<file path="config.mk">
export PLATFORM = asap7
export DESIGN_NAME = instr_fetch_unit
export DESIGN_NICKNAME = d
export VERILOG_FILES = /design/src/rtl/instr_fetch_unit.sv
export SDC_FILE = /design/constraint.sdc
export NUM_CORES = 1
export LEC_CHECK = 0
export ABC_AREA = 1
export BUFFER_PORTS_ARGS = -buffer_cell BUFx2_ASAP7_75t_R
export CORE_UTILIZATION = 45
export CORNER = TC
export CTS_CLUSTER_DIAMETER = 8
export DETAILED_ROUTE_END_ITERATION = 16
export PLACE_DENSITY = 0.78
export SLEW_MARGIN = 10
export SYNTH_ARGS = -nofsm -noshare
export SYNTH_HDL_FRONTEND = slang
export SYNTH_SLANG_ARGS = --single-unit
</file>
<file path="constraint.sdc">
# times in ps, capacitances in fF
create_clock -name orig_clk -period 330 [get_ports orig_clk]
set_clock_uncertainty 10 [all_clocks]
set_input_delay 0 -clock orig_clk [delete_from_list [all_inputs] [get_ports orig_clk]]
set_output_delay 0 -clock orig_clk [all_outputs]
set_load 2 [all_outputs]
</file>
<file path="src/rtl/instr_fetch_unit.sv">
// Instruction fetch unit: one-word-deep fetch stage between an instruction ROM and decode.
// A redirect from execute overrides everything, and any ROM ack that coincides with it is dropped.
module instr_fetch_unit #(
   parameter logic [7:0] RESET_PC = 8'h00
) (
   input  logic        orig_clk,
   input  logic        rst_n,
   input  logic        fetch_en,
   input  logic        redirect,
   input  logic [7:0]  redirect_pc,
   output logic        rom_req,
   output logic [7:0]  rom_addr,
   input  logic        rom_ack,
   input  logic [31:0] rom_data,
   output logic [31:0] instr,
   output logic [7:0]  instr_addr,
   output logic        instr_valid,
   input  logic        instr_ready,
   output logic [15:0] instr_count
);

   typedef enum logic [1:0] {
      IDLE  = 2'd0,
      FETCH = 2'd1,
      FULL  = 2'd2
   } state_t;

   state_t      r_state;
   state_t      w_stateNext;
   logic [7:0]  r_pc;
   logic [31:0] r_instr;
   logic [7:0]  r_instrAddr;
   logic [15:0] r_instrCount;
   logic        w_capture;
   logic        w_handshake;

   assign w_capture   = (r_state == FETCH) && rom_ack && !redirect;
   assign w_handshake = (r_state == FULL) && instr_ready && !redirect;

   always_ff @(posedge orig_clk or negedge rst_n) begin
      if (!rst_n) begin
         r_state <= IDLE;
      end else begin
         r_state <= w_stateNext;
      end
   end

   // Once a request is outstanding it runs to completion even if fetch_en drops.
   always_comb begin
      w_stateNext = r_state;
      if (redirect) begin
         w_stateNext = fetch_en ? FETCH : IDLE;
      end else begin
         case (r_state)
            IDLE:    if (fetch_en) w_stateNext = FETCH;
            FETCH:   if (rom_ack) w_stateNext = FULL;
            FULL:    if (instr_ready) w_stateNext = fetch_en ? FETCH : IDLE;
            default: w_stateNext = IDLE;
         endcase
      end
   end

   always_comb begin
      rom_req     = 1'b0;
      instr_valid = 1'b0;
      case (r_state)
         FETCH:   rom_req = 1'b1;
         FULL:    instr_valid = 1'b1;
         default: ;
      endcase
   end

   always_ff @(posedge orig_clk or negedge rst_n) begin
      if (!rst_n) begin
         r_pc        <= RESET_PC;
         r_instr     <= 32'h0;
         r_instrAddr <= 8'h00;
      end else if (redirect) begin
         r_pc <= redirect_pc;
      end else if (w_capture) begin
         r_instr     <= rom_data;
         r_instrAddr <= r_pc;
         r_pc        <= r_pc + 8'd1;
      end
   end

   always_ff @(posedge orig_clk or negedge rst_n) begin
      if (!rst_n) begin
         r_instrCount <= 16'h0000;
      end else if (w_handshake && (r_instrCount != 16'hFFFF)) begin
         r_instrCount <= r_instrCount + 16'd1;
      end
   end

   assign rom_addr    = r_pc;
   assign instr       = r_instr;
   assign instr_addr  = r_instrAddr;
   assign instr_count = r_instrCount;

endmodule

</file>
<file path="asap7_excerpts/config.mk">
# Some lines of asap7/config.mk
# A value set with ?= is a default, which the design's own settings replace.
export DONT_USE_CELLS          = *x1p*_ASAP7* *xp*_ASAP7*
export DONT_USE_CELLS          += SDF* ICG*
export IO_PLACER_H             ?= M4
export IO_PLACER_V             ?= M5
export PLACE_DENSITY ?= 0.60
export MIN_ROUTING_LAYER       ?= M2
export MIN_CLK_ROUTING_LAYER   ?= M4
export MAX_ROUTING_LAYER       ?= M7
</file>
<file path="asap7_excerpts/tech.lef">
# Some lines of asap7/lef/asap7_tech_1x_201209.lef
LAYER M2
  TYPE ROUTING ;
  DIRECTION HORIZONTAL ;
  WIDTH 0.018 ;
  PITCH 0.045 0.036 ;
END M2
LAYER M3
  TYPE ROUTING ;
  DIRECTION VERTICAL ;
  PITCH 0.036 ;
  WIDTH 0.018 ;
END M3
LAYER M4
  TYPE ROUTING ;
  DIRECTION HORIZONTAL ;
  PITCH 0.048 ;
  WIDTH 0.024 ;
END M4
LAYER M5
  TYPE ROUTING ;
  DIRECTION VERTICAL ;
  PITCH 0.048 ;
  WIDTH 0.024 ;
END M5
LAYER M6
  TYPE ROUTING ;
  DIRECTION HORIZONTAL ;
  PITCH 0.064 ;
  WIDTH 0.032 ;
END M6
LAYER M7
  TYPE ROUTING ;
  DIRECTION VERTICAL ;
  PITCH 0.064 ;
  WIDTH 0.032 ;
  TYPE ROUTING ;
  DIRECTION VERTICAL ;
END M7
# Some lines of asap7/lef/asap7sc7p5t_28_R_1x_220121a.lef
SITE asap7sc7p5t
  CLASS CORE ;
  SIZE 0.054 BY 0.270 ;
END asap7sc7p5t
</file>
<file path="asap7_excerpts/setRC.tcl">
# Some lines of asap7/setRC.tcl
# Resistance in kohm and capacitance in fF, per um of wire. Final timing uses extracted values instead.
set_layer_rc -layer M2 -resistance 4.62311E-02 -capacitance 1.84542E-01
set_layer_rc -layer M3 -resistance 3.63251E-02 -capacitance 1.53955E-01
set_layer_rc -layer M4 -resistance 2.03083E-02 -capacitance 1.89434E-01
set_layer_rc -layer M5 -resistance 1.93005E-02 -capacitance 1.71593E-01
set_layer_rc -layer M6 -resistance 1.18619E-02 -capacitance 1.76146E-01
set_layer_rc -layer M7 -resistance 1.25311E-02 -capacitance 1.47030E-01
set_wire_rc -signal -resistance 3.23151E-02 -capacitance 1.73323E-01
set_wire_rc -clock -resistance 5.13971E-02 -capacitance 1.44549E-01
</file>
<file path="asap7_excerpts/cells.lib">
/* Excerpt of the cell library that the flow read, with its values unchanged. Cells: for some kinds
   of gate, the type with the most instances after synthesis (run 1). It also covers part of the
   worst setup path after synthesis (run 1). Delay tables are given for some arcs of that path, cut
   to the rows and columns near its slews and loads. The other tables are samples, cut to their
   first index points. Units and nominal conditions, the same in each file, are given once. Other
   cells, attributes and tables are omitted. */
/* asap7/lib/NLDM/asap7sc7p5t_INVBUF_RVT_TT_nldm_220122.lib.gz */
library (asap7sc7p5t_INVBUF_RVT_TT_nldm_211120) {
  delay_model : table_lookup;
  capacitive_load_unit (1,ff);
  leakage_power_unit : "1pW";
  time_unit : "1ps";
  voltage_unit : "1V";
  nom_temperature : 25;
  nom_voltage : 0.7;
  operating_conditions (PVT_0P7V_25C) {
    process : 1;
    temperature : 25;
    voltage : 0.7;
  }
  cell (INVx1_ASAP7_75t_R) {
    area : 0.04374;
    leakage_power () {
      value : 51.1588;
    }
    pin (Y) {
      direction : output;
      function : "!A";
      max_capacitance : 46.08;
    }
    pin (A) {
      direction : input;
      capacitance : 0.619928;
    }
  }
}
/* asap7/lib/NLDM/asap7sc7p5t_OA_RVT_TT_nldm_211120.lib.gz */
library (asap7sc7p5t_OA_RVT_TT_nldm_211120) {
  lu_table_template (delay_template_7x7_x1) {
    variable_1 : input_net_transition;
    variable_2 : total_output_net_capacitance;
  }
  cell (OAI21x1_ASAP7_75t_R) {
    area : 0.11664;
    pin (Y) {
      direction : output;
      function : "(!A1 * !A2) + (!B)";
      max_capacitance : 46.08;
      timing () {
        related_pin : "A1";
        timing_sense : negative_unate;
        timing_type : combinational;
        cell_rise (delay_template_7x7_x1) {
          index_1 ("10, 20");
          index_2 ("2.88, 5.76, 11.52, 23.04");
          values ( \
            "20.4185, 31.5702, 53.9106, 98.4307", \
            "23.7343, 34.8714, 57.1136, 101.681" \
          );
        }
      }
    }
    pin (A1) {
      direction : input;
      capacitance : 1.1124;
    }
    pin (A2) {
      direction : input;
      capacitance : 0.952497;
    }
    pin (B) {
      direction : input;
      capacitance : 1.25069;
    }
  }
}
/* asap7/lib/NLDM/asap7sc7p5t_SEQ_RVT_TT_nldm_220123.lib */
library (asap7sc7p5t_SEQ_RVT_TT_nldm_220123) {
  lu_table_template (delay_template_7x7) {
    variable_1 : input_net_transition;
    variable_2 : total_output_net_capacitance;
  }
  power_lut_template (passive_power_template_7x1) {
    variable_1 : input_transition_time;
  }
  cell (DFFASRHQNx1_ASAP7_75t_R) {
    area : 0.37908;
    leakage_power () {
      value : 288.555;
    }
    pin (QN) {
      direction : output;
      function : "IQN";
      max_capacitance : 46.08;
      timing () {
        related_pin : "CLK";
        timing_sense : non_unate;
        timing_type : rising_edge;
        cell_fall (delay_template_7x7) {
          index_1 ("5, 10");
          index_2 ("2.88, 5.76");
          values ( \
            "67.2161, 80.6453", \
            "68.9454, 82.3745" \
          );
        }
      }
    }
    pin (CLK) {
      direction : input;
      capacitance : 0.462899;
      internal_power () {
        when : "(!D * !RESETN * !SETN * !QN)";
        rise_power (passive_power_template_7x1) {
          index_1 ("5, 10, 20");
          values ( \
            "0.267014, 0.264108, 0.259228" \
          );
        }
      }
    }
    pin (D) {
      direction : input;
      capacitance : 0.561679;
    }
    pin (RESETN) {
      direction : input;
      capacitance : 0.73979;
    }
    pin (SETN) {
      direction : input;
      capacitance : 1.07945;
    }
    ff (IQN,IQNN) {
      clear : "!SETN";
      clocked_on : "CLK";
      next_state : "!D";
      preset : "!RESETN";
    }
  }
}
/* asap7/lib/NLDM/asap7sc7p5t_SIMPLE_RVT_TT_nldm_211120.lib.gz */
library (asap7sc7p5t_SIMPLE_RVT_TT_nldm_211120) {
  lu_table_template (delay_template_7x7_x1) {
    variable_1 : input_net_transition;
    variable_2 : total_output_net_capacitance;
  }
  cell (NAND2x2_ASAP7_75t_R) {
    area : 0.1458;
    pin (Y) {
      direction : output;
      function : "(!A) + (!B)";
      max_capacitance : 92.16;
      timing () {
        related_pin : "A";
        timing_sense : negative_unate;
        timing_type : combinational;
        cell_fall (delay_template_7x7_x1) {
          index_1 ("10, 20, 40");
          index_2 ("1.44, 2.88");
          values ( \
            "8.75903, 10.8969", \
            "10.524, 13.0343", \
            "13.0704, 16.1821" \
          );
        }
      }
    }
    pin (A) {
      direction : input;
      capacitance : 1.92205;
    }
    pin (B) {
      direction : input;
      capacitance : 2.03952;
    }
  }
  cell (NOR2x1_ASAP7_75t_R) {
    area : 0.08748;
    leakage_power () {
      value : 82.0628;
    }
    pin (Y) {
      direction : output;
      function : "(!A * !B)";
      max_capacitance : 46.08;
      timing () {
        related_pin : "A";
        timing_sense : negative_unate;
        timing_type : combinational;
        cell_rise (delay_template_7x7_x1) {
          index_1 ("20, 40, 80");
          index_2 ("0.72, 1.44");
          values ( \
            "13.4771, 16.6966", \
            "16.7342, 20.6124", \
            "20.8504, 25.9927" \
          );
        }
      }
    }
    pin (A) {
      direction : input;
      capacitance : 1.00136;
    }
    pin (B) {
      direction : input;
      capacitance : 1.01718;
    }
  }
}
</file>
* Word level (Yosys, flattened, before mapping)
Cells that the tools add are included.
Storage, ports and cells: latch bits 0, bits of input ports 46, output and inout bits 66, bits in read-only memories 0, RAM bits 0, flip-flop bits (word level) 66, logic and storage cells 34, memories 0
Operators by class: shift-type cells 0, divide/modulo/power cells 0, $add $sub $neg 2, reduce and logical (&&, ||, !) cells 10, muxes and demuxes 10, $lt $le $gt $ge 0, equal/unequal tests 6, bitwise logic cells 1, multipliers 0
Operator list (number):
- $add 16x1->16 const B | 1
- $mux 8 | 2
- $ne 16x16->1 const B | 1
- $ne 3x3->1 const B | 3
- $add 8x1->8 const B | 1
- $mux 2 | 4
- $pmux 2 s3 | 1
- $logic_and 1x1->1 | 5
- $mux 1 | 3
- $reduce_and 3->1 | 1
- $eq 2x1->1 const B | 1
- $eq 2x2->1 const B | 1
- $logic_not 2->1 | 1
- $reduce_and 2->1 | 1
- $reduce_bool 2->1 | 1
- $logic_not 1->1 | 1
- $not 1->1 | 1

* Depth between registers and ports, before layout
Gate-level depths: netlist (run 1).
depth in word-level cells 5, mapped depth 7

* Least setup slack after synthesis (run 1)
Ideal clock, no wire load.
kind flip-flop to flip-flop, from register r_instrCount[1], in the netlist instr_count[1], to register r_instrCount[2], in the netlist instr_count[2], cell stages (with the launch flop) 7, data required time 298.1 ps, period minus slack after synthesis 256.0 ps, slack 74.0 ps, data arrival time 224.1 ps, library setup time 21.9 ps, path buffers 0, cells stage by stage DFFASRHQNx1 -> NOR2x2 -> AND2x4 -> NAND2x2 -> OAI21x1 -> NOR2x1 -> NOR2x1
Between the ends: cells in the longest elaborated chain, start to end 2, elaborated cells between the ends (all ways) 3
Ends and longest elaborated chain:
- start, declared | line 33 | logic [15:0] r_instrCount;
- start signal, assigned | line 91 | r_instrCount <= r_instrCount + 16'd1;
- parallel branches: the longest is 2 deep, another holds $add 16x1->16
Parallel ways; which one is timed is not known. A chain may end at the register's enable or synchronous reset.

* Worst setup path in the final report (run 1)
from register r_state[0], to register r_pc[2], in the netlist rom_addr[2]
Between the ends: cells in the longest elaborated chain, start to end 4
Ends and longest elaborated chain:
- start, declared | line 28 | state_t r_state;
- start signal, assigned | line 44 | r_state <= w_stateNext;
- $eq 2x1->1 | line 37 | assign w_capture = (r_state == FETCH) && rom_ack && !redirect;
- $logic_and 1x1->1 (2 in a row) | line 37
- $reduce_bool 2->1 (no line)
- end signal, assigned | line 79 | r_pc <= redirect_pc;
- end signal, assigned | line 83 | r_pc <= r_pc + 8'd1;
- end, declared | line 30 | logic [7:0] r_pc;
Every way passes these cells.

* The excerpt's cells in the synthesized netlist (run 1)
Instances and area:
- INVx1 | number 68, total area 2.974 µm²
- DFFASRHQNx1 | number 66, total area 25.019 µm²
- NOR2x1 | number 64, total area 5.599 µm²
- OAI21x1 | number 16, total area 1.866 µm²
- NAND2x2 | number 4, total area 0.583 µm²
- other types (22) | number 153, total area 16.402 µm²
- all cells | number 371, total area 52.444 µm²

* Cell delays on the worst setup path before layout (run 1)
Ideal clock, no wire load.
Launch: kind flip-flop to flip-flop, launch clock arrival 0.0 ps
Arc by arc:
- DFFASRHQNx1 | timing arc CLK to QN, transitions rise to fall, input transition 0.0 ps, fanout 4, load capacitance 4.72 fF, cell delay 74.1 ps
- NOR2x2 | timing arc B to Y, transitions fall to rise, input transition 49.9 ps, fanout 5, load capacitance 6.33 fF, cell delay 31.3 ps
- AND2x4 | timing arc A to Y, transitions rise to rise, input transition 40.3 ps, fanout 2, load capacitance 2.91 fF, cell delay 26.4 ps
- NAND2x2 | timing arc A to Y, transitions rise to fall, input transition 12.4 ps, fanout 2, load capacitance 2.11 fF, cell delay 10.2 ps
- OAI21x1 | timing arc A1 to Y, transitions fall to rise, input transition 11.0 ps, fanout 9, load capacitance 9.29 fF, cell delay 45.6 ps
- NOR2x1 | timing arc B to Y, transitions rise to fall, input transition 86.0 ps, fanout 1, load capacitance 1.00 fF, cell delay 23.0 ps
- NOR2x1 | timing arc A to Y, transitions fall to rise, input transition 24.9 ps, fanout 1, load capacitance 0.56 fF, cell delay 13.5 ps
At the end point: data arrival time 224.1 ps, data required time 298.1 ps, slack 74.0 ps

==> impl_metrics.csv, run 1 <==
group,metric,value,unit
cells_and_area,fin_area,78.92,µm²
worst_setup_path,end_kind,"register",
yosys,yosysTopAreaCell,"DFFASRHQNx1",
yosys,ys.flop_type,"DFFASRHQNx1",
power,powerDensity,12920,nW/µm²
route,vias,4449,
yosys,synth_area_leaders,"DFFASRHQNx1 48%, NOR2x1 11%, AO21x1 7.0%",
worst_setup_path,path_cells,"NOR2x1 -> NAND2x2 -> NOR2x2 -> NOR2x1 -> AOI22x1 -> BUFx2 -> NAND2x1 -> BUFx2",
placement,port_buffers,111,
clocking,path_clk_slew,23,ps
global_routing,grt_max_degree,67,
timing,setup_viol_count_final,0,
power,p_switching,0.3873,mW
route,vias_per_cell,5.540,
route,wirelength,1278,µm
worst_setup_path,worst_ep_arrival_time,351,ps
yosys,synth.most_common_cell,"INVx1",
placement,gp_congestion,0.5311,
power,comb_power_share,0.455,
clocking,clk_root_buffer_cell,"BUFx4",
clocking,cts_buffers,9,
timing,fin_crit,314.7,ps
timing,final.setup.tns,0,ps
clocking,cts_tree,"built",
timing,timing.fmax,3177,MHz
power,p_leak,55.16,nW
cells_and_area,fin_cells,803,
placement,post-place-ws,48.80,ps
worst_setup_path,cp-start-kind,"register",
power,peakVddDrop,7.528,mV
placement,postPlaceCellArea,64.95,µm²
worst_setup_path,path_class,"reg -> reg",
power,power.total,1.020,mW
die,rows,39,
timing,hold_viol_final,0,
power,power.internal,0.6323,mW
timing,min_period_over_period,0.9537,
flow_run,cap_violations,0,
global_routing,grt_pass1_vias,4257,
yosys,yosysWarnings,1,
power,clkPwrFrac,0.163,
clocking,clk_path_buf_depth,2,
timing,drv_slew,0,
die,die_area,163.7,µm²
power,pwr-share-seq,0.382,
worst_setup_path,cpMaxStageDelayCell,"DFFASRHQNx1",
global_routing,grt_overflow,0,
global_routing,grt_pass1_wl,1970,µm
yosys,synth_common_cells,"68 x INVx1, 66 x DFFASRHQNx1, 64 x NOR2x1, 42 x AO21x1, 24 x NAND2x1",
yosys,syn_area,52.44,µm²
clocking,postCtsSetupBuffers,0,
clocking,htree_num_levels,3,
timing,holdWs,3.750,ps
timing,tightest_slew,209.7,ps
worst_setup_path,required,366,ps
global_routing,track_usage,0.09236,
timing,relSlewSlack,0.3447,
cells_and_area,drive_above_1_share,0.4814,
route,dr_wl_m3,709,µm
timing,setup_ws,15.27,ps
clocking,clk_latency,63,ps
die,die_x,12.80,µm
route,wl_m2,419,µm
timing,grt_setup_unrepaired,"no",
power,netSwitchingFraction,0.3798,
yosys,syn_area_per_cell,0.1414,µm²
route,ant_nets,0,
yosys,synth.yosys.seq_area_share,0.4771,
route,drt-initial-drc-count,107,
die,core_area,113.2,µm²
die,ios,112,
run_status,status,"completed",
yosys,yosysTopAreaCellShare,0.4771,
yosys,async_flop_share,1.000,
worst_setup_path,critPathMaxFanout,12,
cells_and_area,utilization,0.6975,
yosys,synth_seq_cells,66,
yosys,synthCells,371,
clocking,clkSinkCount,66,
route,wire_per_inst,1.592,µm
route,drc_errors,0,
cells_and_area,layout.nets,766,
die,die_h,12.80,µm
cells_and_area,fillers,531,
placement,dp.final_hpwl,796.8,µm
worst_hold_path,hold_path_class,"in -> reg",
cells_and_area,diodes,0,
route,drt_pass1_iterations,3,
worst_setup_path,cpPeakStageDelay,77,ps
yosys,synth.distinct_cells,27,
placement,dpl.cell_count,618,
route,routed-wl-m4,91,µm
cells_and_area,syn_to_final_growth,50.49,%
die,initial_utilization,0.4635,
-- critical path: cells and delay by family, from the launching register on --
| family | cells | cell delay, ps |
|---|---|---|
| AND/OR/NAND/NOR | 5 | 148 |
| flip-flops | 1 | 77 |
| buffers and inverters | 2 | 44 |
| AO/OA/AOI/OAI | 1 | 18 |
-- layout make-up --
cell class	count	area [µm²]	share of cell area
clock buffer	11	1.196	0.01515
clock inverter	5	0.4520	0.005727
inverter	74	3.353	0.04249
multi-input combinational	218	22.77	0.2886
sequential	66	25.02	0.3170
tap	78	2.274	0.02882
tie	66	2.887	0.03658
timing repair buffer	285	20.97	0.2657
-- layer usage --
metal | up-vias | share of wire | GRT usage
M4 | 74 | 0.071 | 0.02162
M6 | 0 | 0 | 0
M5 | 0 | 0.045 | 0.03988
M1 | 1753 | - | -
M2 | 2362 | 0.33 | 0.1903
M7 | - | 0 | 0
M3 | 260 | 0.55 | 0.1993
-- layout by cell type, fill, tap and decap left out, drive strengths merged --
master and instances:
AOI22 3, NAND3 5, AND3 1, AOI21 13
TIEHI 66, NOR2 74, INV 79, BUF 296
OA21 1, DFFASRHQN 66, OAI22 1, XOR2 13
NOR3 3, AND2 15, AO21 42, NAND2 28
OR4 1, OR3 2, OAI21 16
-- timing repair --
| action | 4_1_cts | 5_1_grt |
|---|---|---|
| hold endpoints to repair | 121 | 103 |
| endpoints found under the setup margin | 0 | 0 |
| resized for setup | 0 | 0 |
| hold buffers | 128 | 41 |
-- power groups by stage --
stage	clock network (mW)	registers, mW	logic (mW)
CTS	0.167	0.387	0.449
floorplan	0	0.384	0.262
detailed placement	0	0.393	0.377
global route	0.175	0.395	0.487
global placement	0	0.391	0.373
finish	0.166	0.390	0.464
-- state kept, by name (all words and copies together) (netlist names) --
signal / count
rom_addr: 8
instr: 32
instr_addr: 8
instr_count: 16
r_state: 2
-- cell families after synthesis --
kind of cell,count (synthesis),share of synthesized area
AOI/OAI and AO/OA,76,0.1476
xor gates and xnor gates,13,0.04003
buffers and inverters,86,0.08785
DFF,66,0.4771
other,1,0.0008340
and+or+nand+nor,129,0.2466
-- worst paths after layout --
path	from	endpoint	slack [ps]	cells past startpoint
worst max-delay path	r_state[0]$_DFFE_PN0P_	rom_addr[2]$_DFFE_PN0P_	15	8
worst min-delay path	instr_ready	instr_count[7]$_DFFE_PN0P_	4	6
min in group asynchronous	rst_n	instr_count[5]$_DFFE_PN0P_	5	4
max in group asynchronous	rst_n	instr[4]$_DFFE_PN0P_	255	4
worst min register to register	instr_count[15]$_DFFE_PN0P_	instr_count[15]$_DFFE_PN0P_	51	1
worst max register to register	r_state[0]$_DFFE_PN0P_	rom_addr[2]$_DFFE_PN0P_	15	8
Note: power is estimated with default switching activity, not from simulation.
==> run 2, diff against run 1 <==
- ABC_CLOCK_PERIOD_IN_PS: unset -> 330
- PLACE_DENSITY: 0.78 -> 0.7
- RECOVER_POWER: unset -> 50
==> impl_metrics.csv, run 2 (synthesized netlist as in run 1, its figures left out) <==
group,metric,value,unit
worst_setup_path,required,365,ps
cells_and_area,drive_above_1_share,0.4828,
clocking,postCtsSetupBuffers,0,
die,die_h,12.80,µm
route,drc_errors,0,
worst_setup_path,path_class,"reg -> reg",
route,drt_pass1_iterations,3,
cells_and_area,fillers,590,
cells_and_area,fin_area,79.14,µm²
clocking,clk_path_buf_depth,2,
flow_run,cap_violations,0,
cells_and_area,largest_reg_flops,32,
timing,min_period_over_period,0.9769,
timing,holdWs,1.818,ps
route,drt-initial-drc-count,50,
route,ant_nets,0,
cells_and_area,diodes,0,
global_routing,track_usage,0.08916,
cells_and_area,layout_common_cells,"284 x BUFx2, 68 x INVx1, 66 x DFFASRHQNx1, 66 x TIEHIx1, 64 x NOR2x1",
route,wirelength,1209,µm
die,ios,112,
placement,postPlaceCellArea,64.92,µm²
placement,gp_congestion,0.5396,
global_routing,grt_pass1_vias,4193,
cells_and_area,syn_to_final_growth,50.90,%
die,rows,39,
cells_and_area,utilization,0.6994,
die,die_x,12.80,µm
cells_and_area,layout.nets,768,
worst_hold_path,hold_path_class,"in -> reg",
power,power.total,1.021,mW
run_status,status,"completed",
timing,tightest_slew,159.3,ps
power,powerDensity,12900,nW/µm²
placement,port_buffers,111,
clocking,path_clk_slew,23,ps
worst_setup_path,end_kind,"register",
timing,fin_crit,322.4,ps
timing,setup_viol_count_final,0,
power,peakVddDrop,6.386,mV
clocking,clk_latency,62,ps
cells_and_area,multi_input_area,22.77,µm²
worst_setup_path,cp-start-kind,"register",
timing,setup_ws,7.627,ps
global_routing,grt_overflow,0,
cells_and_area,final_common_cell,"BUFx2",
cells_and_area,fin_cells,805,
timing,relSlewSlack,0.5022,
clocking,cts_tree,"built",
global_routing,grt_max_degree,66,
die,die_area,163.7,µm²
placement,dpl.cell_count,617,
clocking,clk_root_buffer_cell,"BUFx4",
worst_setup_path,critPathMaxFanout,65,
clocking,cts_buffers,9,
worst_setup_path,worst_ep_arrival_time,358,ps
clocking,clkSinkCount,66,
timing,grt_setup_unrepaired,"no",
die,core_area,113.2,µm²
global_routing,grt_pass1_wl,1920,µm
timing,drv_slew,0,
timing,timing.fmax,3102,MHz
placement,post-place-ws,44.42,ps
route,vias,4443,
timing,hold_viol_final,0,
clocking,htree_num_levels,3,
timing,final.setup.tns,0,ps
power,p_leak,55.35,nW
worst_setup_path,reg2reg_setup_slack,8,ps
cells_and_area,regArea,25.02,µm²
route,wire_per_inst,1.502,µm
die,initial_utilization,0.4635,
placement,dp.final_hpwl,768.2,µm
route,vias_per_cell,5.519,
clocking,cts-resized-gates,0,
==> run 2: worst paths after layout <==
check	from	endpoint	cells past startpoint
hold reg to reg	instr_count[15]$_DFFE_PN0P_	instr_count[15]$_DFFE_PN0P_	1
setup / recovery	r_state[0]$_DFFE_PN0P_	instr[10]$_DFFE_PN0P_	7
setup reg to reg	r_state[0]$_DFFE_PN0P_	instr[10]$_DFFE_PN0P_	7
hold / removal	instr_ready	instr_count[7]$_DFFE_PN0P_	6
max in group asynchronous	rst_n	instr[14]$_DFFE_PN0P_	6
min in group asynchronous	rst_n	instr[4]$_DFFE_PN0P_	5
==> run 2: worst max-delay path, cell delays in order, from the launching register on <==
cell and delay, ps:
DFFASRHQNx1 78, NOR2x1 31, NAND2x2 22, NOR2x2 23, BUFx6f 38, NOR2x1 26
AO21x1 21, BUFx2 19
==> run 2: what timing repair did <==
item | in CTS | in global routing
hold endpoints to repair | 83 | 40
hold buffers | 127 | 45
endpoints found under the setup margin | 0 | 0
==> run 2: where the power goes <==
part	total, mW	internal (mW)	leakage (nW)	switching (mW)
logic	0.461	0.245	42.1	0.216
clock network	0.173	0.0816	2.17	0.0916
registers	0.387	0.315	11.1	0.0716
total	1.02	0.642	55.4	0.379
==> run 2: metal layers <==
| metal | GRT usage | wire [µm] |
|---|---|---|
| M7 | 0 | 0 |
| M6 | 0 | 0 |
| M5 | 0.03687 | 57 |
| M4 | 0.02720 | 113 |
| M3 | 0.1802 | 620 |
| M2 | 0.1942 | 418 |
==> run 2: cell type report <==
type,count,share of cell area
flip-flops and latches,66,0.3161
multi-input cells,218,0.2878
repair buffers,287,0.2664
inverters,74,0.04237
tie cells,66,0.03648
well taps,78,0.02874
clock buffers,11,0.01676
clock inverters,5,0.005343
==> run 3, diff against run 2 <==
- SETUP_SLACK_MARGIN: unset -> 40.0
==> impl_metrics.csv, run 3 (synthesized netlist as in run 1, its figures left out) <==
group,metric,value,unit
die,core_area,113.2,µm²
placement,dp.final_hpwl,768.2,µm
die,initial_utilization,0.4635,
worst_setup_path,crit_start,"r_state[0]$_DFFE_PN0P_",
cells_and_area,regArea,25.02,µm²
worst_setup_path,cpPeakStageDelay,74,ps
cells_and_area,fillers,546,
clocking,clk_root_buffer_cell,"BUFx4",
worst_setup_path,cpMaxStageDelayCell,"DFFASRHQNx1",
worst_setup_path,path_cells,"NOR2x1 -> NAND2x2 -> NOR2x2 -> BUFx10 -> NOR2x1 -> AO21x1",
global_routing,grt_overflow,0,
route,wirelength,1235,µm
cells_and_area,drive_above_1_share,0.4926,
timing,relSlewSlack,0.5061,
timing,timing.fmax,3483,MHz
worst_setup_path,critPathMaxFanout,65,
die,die_x,12.80,µm
worst_setup_path,r2r-end,"instr[14]$_DFFE_PN0P_",
clocking,path_clk_slew,23,ps
power,p_leak,56.74,nW
die,die_h,12.80,µm
clocking,clk_path_buf_depth,2,
worst_hold_path,hold_path_class,"in -> reg",
worst_setup_path,required,364,ps
clocking,cts_buffers,9,
cells_and_area,syn_to_final_growth,53.02,%
timing,drv_slew,0,
placement,post-place-ws,44.42,ps
power,peakVddDrop,6.747,mV
route,dr_wl_m3,632,µm
die,ios,112,
global_routing,grt_pass1_wl,1920,µm
route,drt-initial-drc-count,29,
timing,min_period_over_period,0.8701,
cells_and_area,multi_input_area,22.83,µm²
global_routing,grt_pass1_vias,4218,
clocking,htree_num_levels,3,
timing,setup_ws,42.85,ps
worst_setup_path,path_buf_inv,1,
worst_setup_path,rr_worst_depth,6,
die,die_area,163.7,µm²
timing,fin_crit,287.1,ps
route,wl_m2,429,µm
clocking,cts_tree,"built",
route,routed-wl-m4,113,µm
worst_setup_path,end_kind,"register",
worst_setup_path,cpMostUsedCell,"NOR2x1",
worst_setup_path,r2r_start,"r_state[0]$_DFFE_PN0P_",
die,rows,39,
route,ant_nets,0,
timing,grt_setup_unrepaired,"yes",
run_status,status,"completed",
placement,dpl.cell_count,617,
power,powerDensity,12440,nW/µm²
placement,port_buffers,111,
route,drt_pass1_iterations,3,
timing,tightest_slew,158.1,ps
worst_setup_path,cp-endpoint,"instr[14]$_DFFE_PN0P_",
cells_and_area,fin_cells,817,
route,drc_errors,0,
cells_and_area,layout_common_cells,"288 x BUFx2, 68 x INVx1, 66 x DFFASRHQNx1, 66 x TIEHIx1, 63 x NOR2x1",
cells_and_area,final_common_cell,"BUFx2",
global_routing,track_usage,0.08927,
cells_and_area,layout.nets,780,
worst_setup_path,cp-start-kind,"register",
clocking,clk_latency,63,ps
flow_run,cap_violations,0,
worst_setup_path,path_delay_family,"simple AND/OR/NAND/NOR gates",
clocking,clkSinkCount,66,
worst_setup_path,worst_ep_arrival_time,322,ps
placement,gp_congestion,0.5396,
route,vias,4519,
route,wire_per_inst,1.512,µm
route,maxUsedRoutingLayer,"M5",
timing,setup_viol_count_final,0,
worst_setup_path,reg2reg_setup_slack,43,ps
cells_and_area,diodes,0,
route,vias_per_cell,5.531,
timing,final.setup.tns,0,ps
worst_setup_path,cp.depth,6,
worst_setup_path,path_class,"reg -> reg",
global_routing,grt_max_degree,66,
timing,hold_viol_final,0,
cells_and_area,largest_reg_flops,32,
timing,holdWs,2.693,ps
[run 3: cell types whose count changed in the layout (fill, tap and decap cells not counted), sizes merged]
cell and change:
BUF +12
[run 3: power by group]
part | leakage [nW] | internal (mW) | switching [mW] | total [mW]
Combinational | 43.4 | 0.227 | 0.211 | 0.438
Clock | 2.17 | 0.0816 | 0.0918 | 0.173
Sequential | 11.1 | 0.315 | 0.0714 | 0.386
Total | 56.7 | 0.624 | 0.374 | 0.998
[run 3: layout make-up]
class	instances	area share
tie	66	0.03597
tap	78	0.02834
sequential	66	0.3118
timing repair buffer	299	0.2758
clock inverter	5	0.005269
multi-input combinational	218	0.2845
clock buffer	11	0.01653
inverter	74	0.04179
[run 3: repair_timing]
| item | 4_1_cts | 5_1_grt |
|---|---|---|
| setup buffers | 0 | 8 |
| hold buffers | 128 | 48 |
| setup endpoints to repair | 0 | 43 |
| gates resized for setup | 0 | 3 |
| hold endpoints to repair | 83 | 28 |
[run 3: worst min-delay path by stage]
stage	from	endpoint	slack [ps]	cells after the start
after global placement	rom_ack	r_state[0]$_DFFE_PN0P_	9	2
after CTS	rom_data[17]	instr[17]$_DFFE_PN0P_	-22	4
after floorplan	rst_n	instr[0]$_DFFE_PN0P_	-31	0
after detailed placement	rom_ack	r_state[0]$_DFFE_PN0P_	9	2
final	redirect	rom_addr[1]$_DFFE_PN0P_	3	5
after global routing	redirect	rom_addr[1]$_DFFE_PN0P_	1	5
[run 3: through the flow]
step	cell area, µm²	total power, mW	util
after floorplan	55.29	0.6469	-
after global placement	64.92	0.7634	0.5738
after detailed placement	64.92	0.7690	0.5738
after CTS	76.01	0.9749	0.6717
after global routing	80.25	1.036	0.7092
final	80.25	0.9983	0.7092
[run 3: layer usage]
layer / global-route usage / vias to the layer above
M4: 0.02745 / 75
M6: 0 / 0
M1: - / 1782
M7: 0 / -
M2: 0.1910 / 2390
M3: 0.1809 / 272
M5: 0.03988 / 0
[run 3: worst register-to-register path: cells and delay by family (launching register included)]
family / cells / stage delay (ps)
AO/OA/AOI/OAI: 1 / 21
buffers and inverters: 1 / 38
flip-flops: 1 / 74
AND/OR/NAND/NOR: 4 / 126
